[config.mk]
export PLATFORM = asap7
export DESIGN_NAME = exu_div_issue_flat
export DESIGN_NICKNAME = d
export VERILOG_FILES = /design/src/rtl/exu_div_issue_if.sv /design/src/rtl/exu_div_issue.sv /design/src/flat_wrapper.sv
export SDC_FILE = /design/constraint.sdc
export NUM_CORES = 1
export LEC_CHECK = 0
export BUFFER_PORTS_ARGS = -buffer_cell BUFx2_ASAP7_75t_R
export CAP_MARGIN = 10
export CELL_PAD_IN_SITES_DETAIL_PLACEMENT = 1
export CELL_PAD_IN_SITES_GLOBAL_PLACEMENT = 2
export CORE_MARGIN = 1.5
export CORE_UTILIZATION = 32
export CORNER = BC
export CTS_CLUSTER_SIZE = 30
export DETAILED_ROUTE_END_ITERATION = 16
export MAX_ROUTING_LAYER = M5
export PLACE_DENSITY_LB_ADDON = 0.1
export SLEW_MARGIN = 25
export SYNTH_ARGS = -nofsm -noshare
export SYNTH_HDL_FRONTEND = slang
export SYNTH_SLANG_ARGS = --single-unit
[constraint.sdc]
# times in ps, capacitances in fF
create_clock -name clk -period 699 [get_ports clk]
set_input_delay 104.85 -clock clk [delete_from_list [all_inputs] [get_ports clk]]
set_output_delay 104.85 -clock clk [all_outputs]
set_load 1 [all_outputs]
[src/rtl/exu_div_issue_if.sv]
// Decode-side request and integer-writeback handshake bundle for the divide issue controller.
// The master modport is the decode/writeback side and the slave modport is the issue controller.
interface exu_div_issue_if;
  logic        req_valid;
  logic        req_ready;
  logic [31:0] req_rs1;
  logic [31:0] req_rs2;
  logic        req_unsign;
  logic        req_rem;
  logic [4:0]  req_rd;
  logic        wb_valid;
  logic        wb_ready;
  logic [4:0]  wb_rd;
  logic [31:0] wb_data;

  modport master (
    output req_valid, req_rs1, req_rs2, req_unsign, req_rem, req_rd, wb_ready,
    input  req_ready, wb_valid, wb_rd, wb_data
  );

  modport slave (
    input  req_valid, req_rs1, req_rs2, req_unsign, req_rem, req_rd, wb_ready,
    output req_ready, wb_valid, wb_rd, wb_data
  );
endinterface

[src/rtl/exu_div_issue.sv]
// Issue/writeback controller for the iterative divider: launches one op at a time,
// resolves divide-by-zero and signed overflow locally, and holds the result for writeback.
module exu_div_issue #(
  parameter bit FAST_SPECIAL = 1'b1
) (
  input  logic               clk,
  input  logic               rst,
  exu_div_issue_if.slave     io,
  input  logic               flush,
  output logic               div_valid,
  output logic               div_unsign,
  output logic               div_rem,
  output logic [31:0]        div_dividend,
  output logic [31:0]        div_divisor,
  output logic               div_flush,
  input  logic               div_finish,
  input  logic               div_finish_early,
  input  logic               div_stall,
  input  logic [31:0]        div_out,
  output logic               busy,
  output logic [4:0]         busy_rd
);

  typedef enum logic [2:0] {IDLE, LAUNCH, RUN, EARLY, WB} state_t;

  state_t      state;
  logic [4:0]  rd_q;
  logic        accept;
  logic        div_by_zero;
  logic        overflow;
  logic [31:0] special_result;

  assign io.req_ready = (state == IDLE) & ~div_stall & ~flush & ~rst;
  assign accept       = io.req_valid & io.req_ready;

  assign div_by_zero = FAST_SPECIAL && (io.req_rs2 == 32'd0);
  assign overflow    = FAST_SPECIAL && !io.req_unsign &&
                       (io.req_rs1 == 32'h8000_0000) && (io.req_rs2 == 32'hFFFF_FFFF);

  // Architectural results for the cases that never reach the divider.
  assign special_result = div_by_zero ? (io.req_rem ? io.req_rs1 : 32'hFFFF_FFFF)
                                      : (io.req_rem ? 32'd0 : 32'h8000_0000);

  always_ff @(posedge clk) begin
    if (rst) begin
      state        <= IDLE;
      rd_q         <= '0;
      div_valid    <= 1'b0;
      div_unsign   <= 1'b0;
      div_rem      <= 1'b0;
      div_dividend <= '0;
      div_divisor  <= '0;
      div_flush    <= 1'b0;
      io.wb_valid  <= 1'b0;
      io.wb_rd     <= '0;
      io.wb_data   <= '0;
      busy         <= 1'b0;
      busy_rd      <= '0;
    end else begin
      div_valid    <= 1'b0;
      div_unsign   <= 1'b0;
      div_rem      <= 1'b0;
      div_dividend <= '0;
      div_divisor  <= '0;
      // Only the divider needs cancelling, so EARLY/WB flushes stay local.
      div_flush    <= flush & ((state == LAUNCH) | (state == RUN));

      if (flush) begin
        state       <= IDLE;
        io.wb_valid <= 1'b0;
        io.wb_rd    <= '0;
        io.wb_data  <= '0;
        busy        <= 1'b0;
        busy_rd     <= '0;
      end else begin
        case (state)
          IDLE: begin
            if (accept && (io.req_rd != 5'd0)) begin
              rd_q    <= io.req_rd;
              busy    <= 1'b1;
              busy_rd <= io.req_rd;
              if (div_by_zero || overflow) begin
                state       <= WB;
                io.wb_valid <= 1'b1;
                io.wb_rd    <= io.req_rd;
                io.wb_data  <= special_result;
              end else begin
                state        <= LAUNCH;
                div_valid    <= 1'b1;
                div_unsign   <= io.req_unsign;
                div_rem      <= io.req_rem;
                div_dividend <= io.req_rs1;
                div_divisor  <= io.req_rs2;
              end
            end
          end
          LAUNCH: state <= RUN;
          RUN: begin
            if (div_finish) begin
              if (div_finish_early) begin
                state <= EARLY;
              end else begin
                state       <= WB;
                io.wb_valid <= 1'b1;
                io.wb_rd    <= rd_q;
                io.wb_data  <= div_out;
              end
            end
          end
          // Small-number results appear on div_out one cycle after the finish strobe.
          EARLY: begin
            state       <= WB;
            io.wb_valid <= 1'b1;
            io.wb_rd    <= rd_q;
            io.wb_data  <= div_out;
          end
          WB: begin
            if (io.wb_ready) begin
              state       <= IDLE;
              io.wb_valid <= 1'b0;
              io.wb_rd    <= '0;
              io.wb_data  <= '0;
              busy        <= 1'b0;
              busy_rd     <= '0;
            end
          end
          default: state <= IDLE;
        endcase
      end
    end
  end

endmodule
[src/flat_wrapper.sv]
// flat-port wrapper written by rule: the top's interface ports become plain ports
module exu_div_issue_flat 
#(
  parameter bit FAST_SPECIAL = 1'b1
)
  (clk, rst, flush, div_valid, div_unsign, div_rem, div_dividend, div_divisor, div_flush, div_finish, div_finish_early, div_stall, div_out, busy, busy_rd, io_req_valid, io_req_rs1, io_req_rs2, io_req_unsign, io_req_rem, io_req_rd, io_wb_ready, io_req_ready, io_wb_valid, io_wb_rd, io_wb_data);
  exu_div_issue_if io_i ();
  input  logic clk;
  input  logic rst;
  input  logic flush;
  output logic div_valid;
  output logic div_unsign;
  output logic div_rem;
  output logic [31:0] div_dividend;
  output logic [31:0] div_divisor;
  output logic div_flush;
  input  logic div_finish;
  input  logic div_finish_early;
  input  logic div_stall;
  input  logic [31:0] div_out;
  output logic busy;
  output logic [4:0] busy_rd;
  input wire logic [$bits(io_i.req_valid)-1:0] io_req_valid;
  input wire logic [$bits(io_i.req_rs1)-1:0] io_req_rs1;
  input wire logic [$bits(io_i.req_rs2)-1:0] io_req_rs2;
  input wire logic [$bits(io_i.req_unsign)-1:0] io_req_unsign;
  input wire logic [$bits(io_i.req_rem)-1:0] io_req_rem;
  input wire logic [$bits(io_i.req_rd)-1:0] io_req_rd;
  input wire logic [$bits(io_i.wb_ready)-1:0] io_wb_ready;
  output wire logic [$bits(io_i.req_ready)-1:0] io_req_ready;
  output wire logic [$bits(io_i.wb_valid)-1:0] io_wb_valid;
  output wire logic [$bits(io_i.wb_rd)-1:0] io_wb_rd;
  output wire logic [$bits(io_i.wb_data)-1:0] io_wb_data;
  assign io_i.req_valid = io_req_valid;
  assign io_i.req_rs1 = io_req_rs1;
  assign io_i.req_rs2 = io_req_rs2;
  assign io_i.req_unsign = io_req_unsign;
  assign io_i.req_rem = io_req_rem;
  assign io_i.req_rd = io_req_rd;
  assign io_i.wb_ready = io_wb_ready;
  assign io_req_ready = io_i.req_ready;
  assign io_wb_valid = io_i.wb_valid;
  assign io_wb_rd = io_i.wb_rd;
  assign io_wb_data = io_i.wb_data;
  exu_div_issue #(.FAST_SPECIAL(FAST_SPECIAL)) u_core (.clk(clk), .rst(rst), .io(io_i), .flush(flush), .div_valid(div_valid), .div_unsign(div_unsign), .div_rem(div_rem), .div_dividend(div_dividend), .div_divisor(div_divisor), .div_flush(div_flush), .div_finish(div_finish), .div_finish_early(div_finish_early), .div_stall(div_stall), .div_out(div_out), .busy(busy), .busy_rd(busy_rd));
endmodule
==> metrics, run 1 <==
TNS Setup=0 ps; Clock transition at path regs=13 ps; synth warn=1; clock buffer depth=2; clk sinks=120; M2 WL=890 µm; RePlAce Congestion=~0.60; Mapped Cells=between 600 and 700; Synth top cells by count=132 x INVx1, 120 x DFFHQNx1, 81 x AND3x1; post-route ant nets=0; Worst Path Buf+Inv=3; setup violators final=0; Synth area leaders=DFFHQNx1 48%, AND3x1 9.6%, INVx1 7.8%; Layout Nets=914; clk root buf=BUFx4; Die ar.=between 300 and 400 µm²; top_reg_cell synth=DFFHQNx1; Pleak=~65 nW; fmax=2.373 GHz; I/O pin cnt=about 220; # H-tree levels=4; Worst Skew=~3.7 ps; Netlist cell types=23; DRT iter0 DRCs=94; synthesized cell area=between 70 and 80 µm²; Area Overhead vs Synth=31.91%; slew margin rel.=~36%; Worst-Margin Slew=slightly above 200 ps; Initial Util=about a third; Resized cells post-CTS=0; FFs w/ async S/R, synth=0%; Design Power=roughly 0.66 mW; die height=18.17 µm; placed insts=about 890; Final Slew Violations=0; Total GRT Usage=a little over a tenth; endpoints failing hold=0; RSZ-0062 raised after global routing=no; slowest CP cell=OA31x2; site row count=between 50 and 60; share of cells above drive strength 1=between 40% and 50%; largest net degree at the start of global routing=a little under 80; grt total ovfl=0; WL final=around 2300 µm; TritonCTS Buffers=17; Top Layer Used=M5; Final Cell Area=between 90 and 100 µm²; M3 Routed Length=958 µm; Crit. End Element=register; register area share after synthesis=47.54%; post-synth top area share=47.54%; worst-path fanout max=70; min Tclk post-route=between 400 and 500 ps; clock latency on the worst-skew pair=62 ps; worst setup margin=~280 ps; Max-Cap Viols=0; CP peak stage delay=about 73 ps; startpoint types=input pin; Worst Path Required=around 750 ps; Hold Slack=~49 ps; count of buffers from port buffering=~220; vias in the first global route=~6,000; first-pass GRT wire length=3323 µm; diode count=0; Avg WL per Cell=2.464 µm; dpl ws=193.9 ps; Mean Syn Cell Area=around 0.12 µm²; HP Class=reg2reg; dpl hpwl=approximately 1800 µm; Pre-Repair DR Iteration Count=4; leading area contributor after synthesis=DFFHQNx1; CTS tree=built; Mapped Nets=between 700 and 800; status=finished, final reports clean; top-count cell post-synth=INVx1; Power Density=~6800 mW/mm²; crit-path cells=BUFx2 > OR4x1 > OR5x1 > OR4x1 > OA31x2 > AO221x2 > BUFx16f > BUFx16f > NAND2x1 > OA211x2; Largest delay share family, worst path=compound AO/OA/AOI/OAI gates; # hold bufs at CTS=0; WL M4=around 250 µm; Placed Area=approximately 90 µm²; Core Footprint=224.5 µm²; count of state elements after synthesis=between 100 and 150; Die Wd=18.17 µm; post-CTS setup buffers=0; Final Instance Count excl. Fillers=926; crit path DAT=approximately 470 ps; VDD IR max=between 1.5 and 2 mV; post-layout util=about 43%; final routed DRC violation total=0; Via density=6.498; via count=6,017; period utilization=60.30%; WS Path Type=in2reg
==> where the power goes <==
part | leakage (nW) | switching, mW | total (mW) | internal (mW)
combinational | 40.3 | 0.0311 | 0.0614 | 0.0303
sequential | 19.8 | 0.00286 | 0.270 | 0.267
clock | 5.39 | 0.133 | 0.332 | 0.199
total | 65.5 | 0.167 | 0.664 | 0.497
==> layout make-up <==
| type | instances | area [µm²] |
|---|---|---|
| Clock buffer | 21 | 4.593 |
| Clock inverter | 11 | 1.808 |
| Fill cell | 1531 | 127.4 |
| Inverter | 132 | 5.774 |
| Multi-Input combinational cell | 306 | 29.73 |
| Sequential cell | 120 | 34.99 |
| Tap cell | 110 | 3.208 |
| Timing Repair Buffer | 226 | 16.99 |
==> worst register-to-register path: stages (launching register included) <==
cell,delay (ps)
DFFHQNx1,55
AND3x1,35
AND5x2,32
OA22x2,21
NAND2x1,14
AO221x2,57
BUFx16f,33
BUFx16f,24
NAND2x1,17
OA211x2,20
==> sequential cells by signal (all words and copies together), names as in the netlist <==
signal               cells
u_core.div_dividend     32
u_core.div_rem           1
u_core.div_unsign        1
u_core.busy              1
u_core.rd_q              5
u_core.div_divisor      32
u_core.io.wb_rd          5
u_core.div_valid         1
u_core.busy_rd           5
u_core.io.wb_valid       1
u_core.io.wb_data       32
u_core.state             3
u_core.div_flush         1
==> cell families (layout without fill, tap and decap cells) <==
logic type	after synthesis	after routing	synth area share (%)
XOR/XNOR	1	1	0.2179
buffers and inverters	175	390	12.32
AND/OR/NAND/NOR	180	180	22.21
AO/OA/AOI/OAI	125	125	17.71
flip-flops	120	120	47.54
==> routing by layer <==
metal  vias up  GRT usage [%]
M7           -              -
M6           0              -
M5           0          4.326
M4         123          4.748
M3         364          14.76
M2        3161          17.10
M1        2369              -
==> worst paths after layout <==
| kind | startpoint | to | slack (ps) | cells after the start |
|---|---|---|---|---|
| max reg2reg | u_core.state[2] | u_core.io.wb_data[2] | 383 | 9 |
| min | u_core.rd_q[2] | u_core.rd_q[2] | 49 | 2 |
| min reg2reg | u_core.rd_q[2] | u_core.rd_q[2] | 49 | 2 |
| max | io_req_rs1[5] | u_core.io.wb_data[2] | 278 | 10 |
==> layout by cell type (no fill, tap or decap), drive strengths merged, types with 2 or more instances in the layout <==
cell and count:
AND3 81, INV 140, AND2 2, AND4 6, NAND2 47, OR2 5
BUF 247, OR5 7, OR4 13, OR3 3, NOR2 12, AO21 39
DFFHQN 120, AND5 4, CKINVDC 3, OA21 41, OA211 40, AO221 2
(Power assumes the default switching activity.)
==> run 2, diff against run 1 <==
--- a/config.mk
+++ b/config.mk
@@ -10,7 +10,7 @@
 export CELL_PAD_IN_SITES_DETAIL_PLACEMENT = 1
 export CELL_PAD_IN_SITES_GLOBAL_PLACEMENT = 2
 export CORE_MARGIN = 1.5
-export CORE_UTILIZATION = 32
+export CORE_UTILIZATION = 30
 export CORNER = BC
 export CTS_CLUSTER_SIZE = 30
 export DETAILED_ROUTE_END_ITERATION = 16
==> constraint.sdc (replaced) <==
# times in ps, capacitances in fF
create_clock -name clk -period 400 [get_ports clk]
set_input_delay 60 -clock clk [delete_from_list [all_inputs] [get_ports clk]]
set_output_delay 60 -clock clk [all_outputs]
set_load 1 [all_outputs]
==> metrics, run 2 (synthesized netlist as in run 1, its figures left out) <==
status=finished, final reports clean (unchanged); Power Density=11,910 mW/mm² (was 6837 mW/mm²); HP Class=in2reg (was reg2reg); Final Slew Violations=0 (unchanged); fmax=between 3 and 4 GHz; I/O pin cnt=224 (unchanged); vias in the first global route=5,974 (was 6,017); TritonCTS Buffers=17 (unchanged); TNS Setup=0 ps (unchanged); die height=18.66 µm (was 18.17 µm); clk root buf=BUFx4 (unchanged); first-pass GRT wire length=3372 µm (was 3323 µm); Crit. End Element=register (unchanged); Area Overhead vs Synth=31.36% (was 31.91%); commonest non-fill, non-tap cell in the layout=BUFx2 (unchanged); Layout Nets=918 (was 914); GR Layer Usage M2=17.49% (was 17.10%); count of buffers from port buffering=223 (unchanged); most used routing layer=M2 (unchanged); Core Footprint=240.2 µm² (was 224.5 µm²); RSZ-0062 raised after global routing=no (unchanged); placed insts=902 (was 892); via count=6,024 (was 6,017); startpoint types=register (was input pin); Worst-Margin Slew=174.2 ps (was 205.8 ps); post-route ant nets=0 (unchanged); Largest regs=u_core.div_dividend: 32 flops, u_core.div_divisor: 32 flops, u_core.io.wb_data: 32 flops (unchanged); share of cells above drive strength 1=43.29% (was 43.01%); Final Instance Count excl. Fillers=934 (was 926); largest net degree at the start of global routing=77 (unchanged); Hold Slack=8.449 ps (was 48.53 ps); post-layout util=40.25% (was 43.24%); Via density=6.450 (was 6.498); post-CTS setup buffers=0 (unchanged); Initial Util=30.64% (was 32.78%); Resized cells post-CTS=0 (unchanged); Max-Cap Viols=0 (unchanged); slew margin rel.=45.56% (was 35.69%); Clock transition at path regs=14 ps (was 13 ps); M3 usage=14.16% (was 14.76%); Min-Delay Endpoint=u_core.div_divisor[3] (was u_core.rd_q[2]); Avg WL per Cell=2.489 µm (was 2.464 µm); number of fill cells=1,563 (was 1,531); final routed DRC violation total=0 (unchanged); Hold Path Depth=2 (unchanged); Die ar.=348.3 µm² (was 330.0 µm²); Worst Path Required=451 ps (was 748 ps); dpl hpwl=1854 µm (was 1764 µm); worst r2r src=u_core.state[2] (unchanged); Pre-Repair DR Iteration Count=4 (unchanged); diode count=0 (unchanged); CTS tree=built (unchanged); crit path DAT=363 ps (was 471 ps); clock latency on the worst-skew pair=61 ps (was 62 ps); site row count=57 (was 55); endpoints failing hold=0 (unchanged); r2r endpoint=u_core.io.wb_data[14] (was u_core.io.wb_data[2]); clock buffer depth=2 (unchanged); WL final=2325 µm (was 2282 µm); commonest non-fill, non-tap cells in the layout=223 x BUFx2, 132 x INVx1, 120 x DFFHQNx1, 81 x AND3x1, 47 x NAND2x1 (unchanged); # H-tree levels=4 (unchanged); Pleak=64.82 nW (was 65.50 nW); min Tclk post-route=~310 ps; worst-path fanout max=27 (was 70); grt total ovfl=0 (unchanged); # hold bufs at CTS=0 (unchanged); M4 usage=4.174% (was 4.748%); VDD IR max=3.049 mV (was 1.983 mV); DRT iter0 DRCs=120 (was 94); RePlAce Congestion=0.5855 (was 0.5957); Total GRT Usage=10.32% (was 10.74%); clk sinks=120 (unchanged); Die Wd=18.66 µm (was 18.17 µm); WS Path Type=reg2reg (was in2reg); setup violators final=0 (unchanged); Worst Hold Launch=io_req_rs2[3] (was u_core.rd_q[2]); Worst Skew=3.870 ps (was 3.687 ps); reg2reg path depth=8 (was 9); period utilization=78.06%; R2R Setup Slk=88 ps (was 383 ps)
==> run 2: cell types whose count changed in the layout (fill, tap and decap cells not counted) <==
cell	before	now
INVx3	2	3
BUFx3	1	6
BUFx6f	0	1
BUFx4f	1	0
CKINVDCx5p33	2	1
BUFx16f	2	0
INVx6	4	7
INVx5	2	1
CKINVDCx6p67	1	0
==> run 2: worst max-delay path, stage by stage (launching register included) <==
cell      delay [ps]
DFFHQNx1          55
AND3x1            36
AND5x2            33
OA22x2            20
NAND2x1           14
AO221x2           57
BUFx3             39
NAND2x1           11
OA211x2           20
==> run 2: cell type report <==
class,count,area [µm²],share of cell area (%)
timing repair buffer,230,16.93,17.51
multi-input combinational,306,29.73,30.75
clock inverter,12,1.458,1.508
sequential,120,34.99,36.19
inverter,132,5.774,5.972
tap,114,3.324,3.438
clock buffer,20,4.476,4.630
==> run 2: layer usage <==
layer / routed length [µm] / vias up
M7: 0 / -
M6: 0 / 0
M5: 153 / 0
M4: 244 / 123
M3: 977 / 377
M2: 950 / 3147
M1: - / 2377
==> run 2: worst max path at each step <==
stage	start	to	slack [ps]	cells past startpoint
CTS	u_core.state[2]	u_core.io.wb_data[14]	94	8
detailed placement	io_req_rs2[20]	u_core.io.wb_data[14]	64	9
global route	u_core.state[2]	u_core.io.wb_data[15]	82	8
global placement	io_req_rs2[20]	u_core.io.wb_data[30]	67	9
floorplan	io_req_rs2[8]	u_core.io.wb_data[26]	115	9
finish	u_core.state[2]	u_core.io.wb_data[14]	88	8
==> run 2: power by group <==
group          switching, mW  total [mW]  internal, mW
Sequential           0.00499       0.472         0.467
Clock                  0.230       0.572         0.342
Combinational         0.0548       0.107        0.0522
==> run 2: metrics by stage <==
step                      instance area (µm²)  total power, mW  worst slack, ps
after floorplan                         73.60           0.5459            115.0
after detailed placement                90.75           0.5945            63.72
after CTS                               96.68            1.159            94.35
after global placement                  90.75           0.5938            66.60
after global routing                    96.68            1.179            81.80
final                                   96.68            1.151            87.76
==> run 3, diff against run 2 <==
--- a/config.mk
+++ b/config.mk
@@ -5,12 +5,13 @@
 export SDC_FILE = /design/constraint.sdc
 export NUM_CORES = 1
 export LEC_CHECK = 0
+export ABC_AREA = 1
 export BUFFER_PORTS_ARGS = -buffer_cell BUFx2_ASAP7_75t_R
 export CAP_MARGIN = 10
 export CELL_PAD_IN_SITES_DETAIL_PLACEMENT = 1
 export CELL_PAD_IN_SITES_GLOBAL_PLACEMENT = 2
 export CORE_MARGIN = 1.5
-export CORE_UTILIZATION = 30
+export CORE_UTILIZATION = 28
 export CORNER = BC
 export CTS_CLUSTER_SIZE = 30
 export DETAILED_ROUTE_END_ITERATION = 16
==> constraint.sdc (replaced) <==
# times in ps, capacitances in fF
create_clock -name clk -period 255 [get_ports clk]
set_input_delay 38.25 -clock clk [delete_from_list [all_inputs] [get_ports clk]]
set_output_delay 38.25 -clock clk [all_outputs]
set_load 1 [all_outputs]
==> metrics, run 3 <==
clock buffer depth=2 (unchanged); post-route ant nets=0 (unchanged); Netlist cell types=23 (unchanged); site row count=63 (was 57); CP peak stage delay=52 ps (was 57 ps); slew margin rel.=50.48% (was 45.56%); TNS Setup=0 ps (unchanged); Via density=5.570 (was 6.450); VDD IR max=5.913 mV (was 3.049 mV); share of cells above drive strength 1=47.29% (was 43.29%); Pre-Repair DR Iteration Count=4 (unchanged); RSZ-0062 raised after global routing=no (unchanged); # H-tree levels=4 (unchanged); WL final=2419 µm (was 2325 µm); worst r2r src=u_core.state[0] (was u_core.state[2]); synth warn=1 (unchanged); count of state elements after synthesis=120 (unchanged); diode count=0 (unchanged); reg2reg path depth=8 (unchanged); count of buffers from port buffering=223 (unchanged); Final Slew Violations=0 (unchanged); dpl hpwl=1873 µm (was 1854 µm); clk sinks=120 (unchanged); startpoint types=register (unchanged); Critical Path Start=u_core.state[0] (was u_core.state[2]); top-count cell post-synth=INVx1 (unchanged); via count=6,567 (was 6,024); Worst-Margin Slew=158.5 ps (was 174.2 ps); Power Density=16,470 mW/mm² (was 11,910 mW/mm²); final routed DRC violation total=0 (unchanged); Pleak=75.32 nW (was 64.82 nW); synthesized cell area=84.61 µm² (was 73.60 µm²); grt total ovfl=0 (unchanged); multi-input logic area=41.26 µm² (was 29.73 µm²); Largest delay share family, worst path=flip-flops (was compound AO/OA/AOI/OAI gates); Mapped Cells=719 (was 601); fmax=~4.2 GHz; post-CTS setup buffers=0 (unchanged); slowest CP cell=DFFHQNx1 (was AO221x2); period utilization=between 90% and 100%; number of fill cells=1,965 (was 1,563); Initial Util=28.70% (was 30.64%); Mean Syn Cell Area=0.1177 µm² (was 0.1225 µm²); worst-path fanout max=7 (was 27); I/O pin cnt=224 (unchanged); clock latency on the worst-skew pair=62 ps (was 61 ps); min Tclk post-route=around 240 ps; Total GRT Usage=9.143% (was 10.32%); endpoints failing hold=0 (unchanged); largest net degree at the start of global routing=46 (was 77); Layout Nets=1,151 (was 918); crit-path cells=AND3x1 > INVx1 > BUFx3 > NOR2x1 > BUFx2 (was AND3x1 > AND5x2 > OA22x2 > NAND2x1 > AO221x2 > BUFx3 > NAND2x1 > OA211x2); setup violators final=0 (unchanged); register area share after synthesis=41.36% (was 47.54%); Clock transition at path regs=11 ps (was 14 ps); Hold Path Depth=3 (was 2); status=finished, final reports clean (unchanged); FF/Latch Area=34.99 µm² (unchanged); RePlAce Congestion=0.6190 (was 0.5855); Die Wd=20.38 µm (was 18.66 µm); Synth top cells by count=132 x INVx1, 124 x NOR2x1, 120 x AND2x2, 120 x DFFHQNx1, 73 x OAI21x1 (was 132 x INVx1, 120 x DFFHQNx1, 81 x AND3x1); Core Footprint=294.9 µm² (was 240.2 µm²); post-layout util=39.44% (was 40.25%); Worst Skew=3.090 ps (was 3.870 ps); Design Power=1.915 mW (was 1.151 mW); Crit. End Element=primary output (was register); Synth area leaders=DFFHQNx1 41%, NOR2x1 13%, AND2x2 12% (was DFFHQNx1 48%, AND3x1 9.6%, INVx1 7.8%); post-synth top area share=41.36% (was 47.54%); first-pass GRT wire length=3608 µm (was 3372 µm); commonest non-fill, non-tap cell in the layout=BUFx2 (unchanged); Worst Path Required=217 ps (was 451 ps); WS Path Type=reg2out (was reg2reg); TritonCTS Buffers=17 (unchanged); commonest non-fill, non-tap cells in the layout=320 x BUFx2, 132 x INVx1, 124 x NOR2x1, 120 x AND2x2, 120 x DFFHQNx1 (was 223 x BUFx2, 132 x INVx1, 120 x DFFHQNx1, 81 x AND3x1, 47 x NAND2x1); Worst Hold Launch=io_req_rs2[0] (was io_req_rs2[3]); Worst Path Buf+Inv=3 (was 1); top_reg_cell synth=DFFHQNx1 (unchanged); CTS tree=built (unchanged); Avg WL per Cell=2.052 µm (was 2.489 µm); stages on the worst setup path=5 (was 8); vias in the first global route=6,980 (was 5,974); leading area contributor after synthesis=DFFHQNx1 (unchanged); die height=20.38 µm (was 18.66 µm); clk root buf=BUFx4 (unchanged); Area Overhead vs Synth=37.43% (was 31.36%); Max-Cap Viols=0 (unchanged); Final Cell Area=116.3 µm² (was 96.68 µm²); DRT iter0 DRCs=88 (was 120); Placed Area=103.4 µm² (was 90.75 µm²); Die ar.=415.5 µm² (was 348.3 µm²); Hold Slack=3.044 ps (was 8.449 ps); crit path DAT=200 ps (was 363 ps); HP Class=in2reg (unchanged); Largest regs=u_core.div_dividend: 32 flops, u_core.div_divisor: 32 flops, u_core.io.wb_data: 32 flops (unchanged); Mapped Nets=830 (was 712); FFs w/ async S/R, synth=0% (unchanged)
## run 3: cell count changes in the layout (fill, tap and decap cells not counted), sizes merged, moves of 39 or more
cell   previous run  this run
AND2              2       120
AND3             81         9
BUF             250       355
NOR2             12       125
OA211            40         1
OAI21             0        73
## run 3: kinds of logic after synthesis
| logic type | count (synthesis) | share of synthesized area, % |
|---|---|---|
| DFF | 120 | 41.36 |
| and+or+nand+nor | 332 | 35.14 |
| AOI/OAI and AO/OA | 103 | 13.63 |
| buffers and inverters | 164 | 9.874 |
## run 3: through the flow
step / worst slack, ps / instances
after floorplan: 28.89 / 719
after global placement: 19.57 / 1050
after detailed placement: 16.00 / 1050
after CTS: 15.41 / 1166
after global routing: 10.15 / 1179
final: 16.88 / 1179
## run 3: worst register-to-register path: stages (launching register included)
cell	delay [ps]
DFFHQNx1	52
INVx1	19
OR4x1	35
NAND3x1	24
NOR2x1	14
OAI21x1	11
BUFx6f	27
OAI21x1	27
NOR2x1	11
## run 3: area by class of cell
| type | instances | area share, % |
|---|---|---|
| Inverter | 133 | 5.016 |
| Clock inverter | 10 | 0.8025 |
| Tap cell | 126 | 3.160 |
| Clock buffer | 22 | 4.150 |
| Multi-Input combinational cell | 435 | 35.49 |
| Sequential cell | 120 | 30.09 |
| Timing Repair Buffer | 333 | 21.29 |
## run 3: repair_timing
action,4_1_cts,5_1_grt
hold buffers,84,13
resized for setup,0,0
hold endpoints to repair,70,13
## run 3: layer usage
metal / track usage, % / wire length, µm / vias to the layer above
M1: - / - / 2777
M2: 14.37 / 944 / 3321
M3: 13.87 / 1093 / 316
M4: 2.756 / 185 / 153
M5: 3.423 / 195 / 0
M6: - / 0 / 0
M7: - / 0 / -
## run 3: worst paths after layout
path,end,slack (ps)
min,u_core.div_divisor[0],3
max reg2reg,u_core.io.wb_data[29],25
max,io_req_ready,17
min reg2reg,u_core.io.wb_valid,37
## run 3: power by group
| group | switching [mW] | internal (mW) |
|---|---|---|
| combinational | 0.138 | 0.131 |
| clock | 0.344 | 0.562 |
| sequential | 0.00683 | 0.733 |
| total | 0.489 | 1.43 |
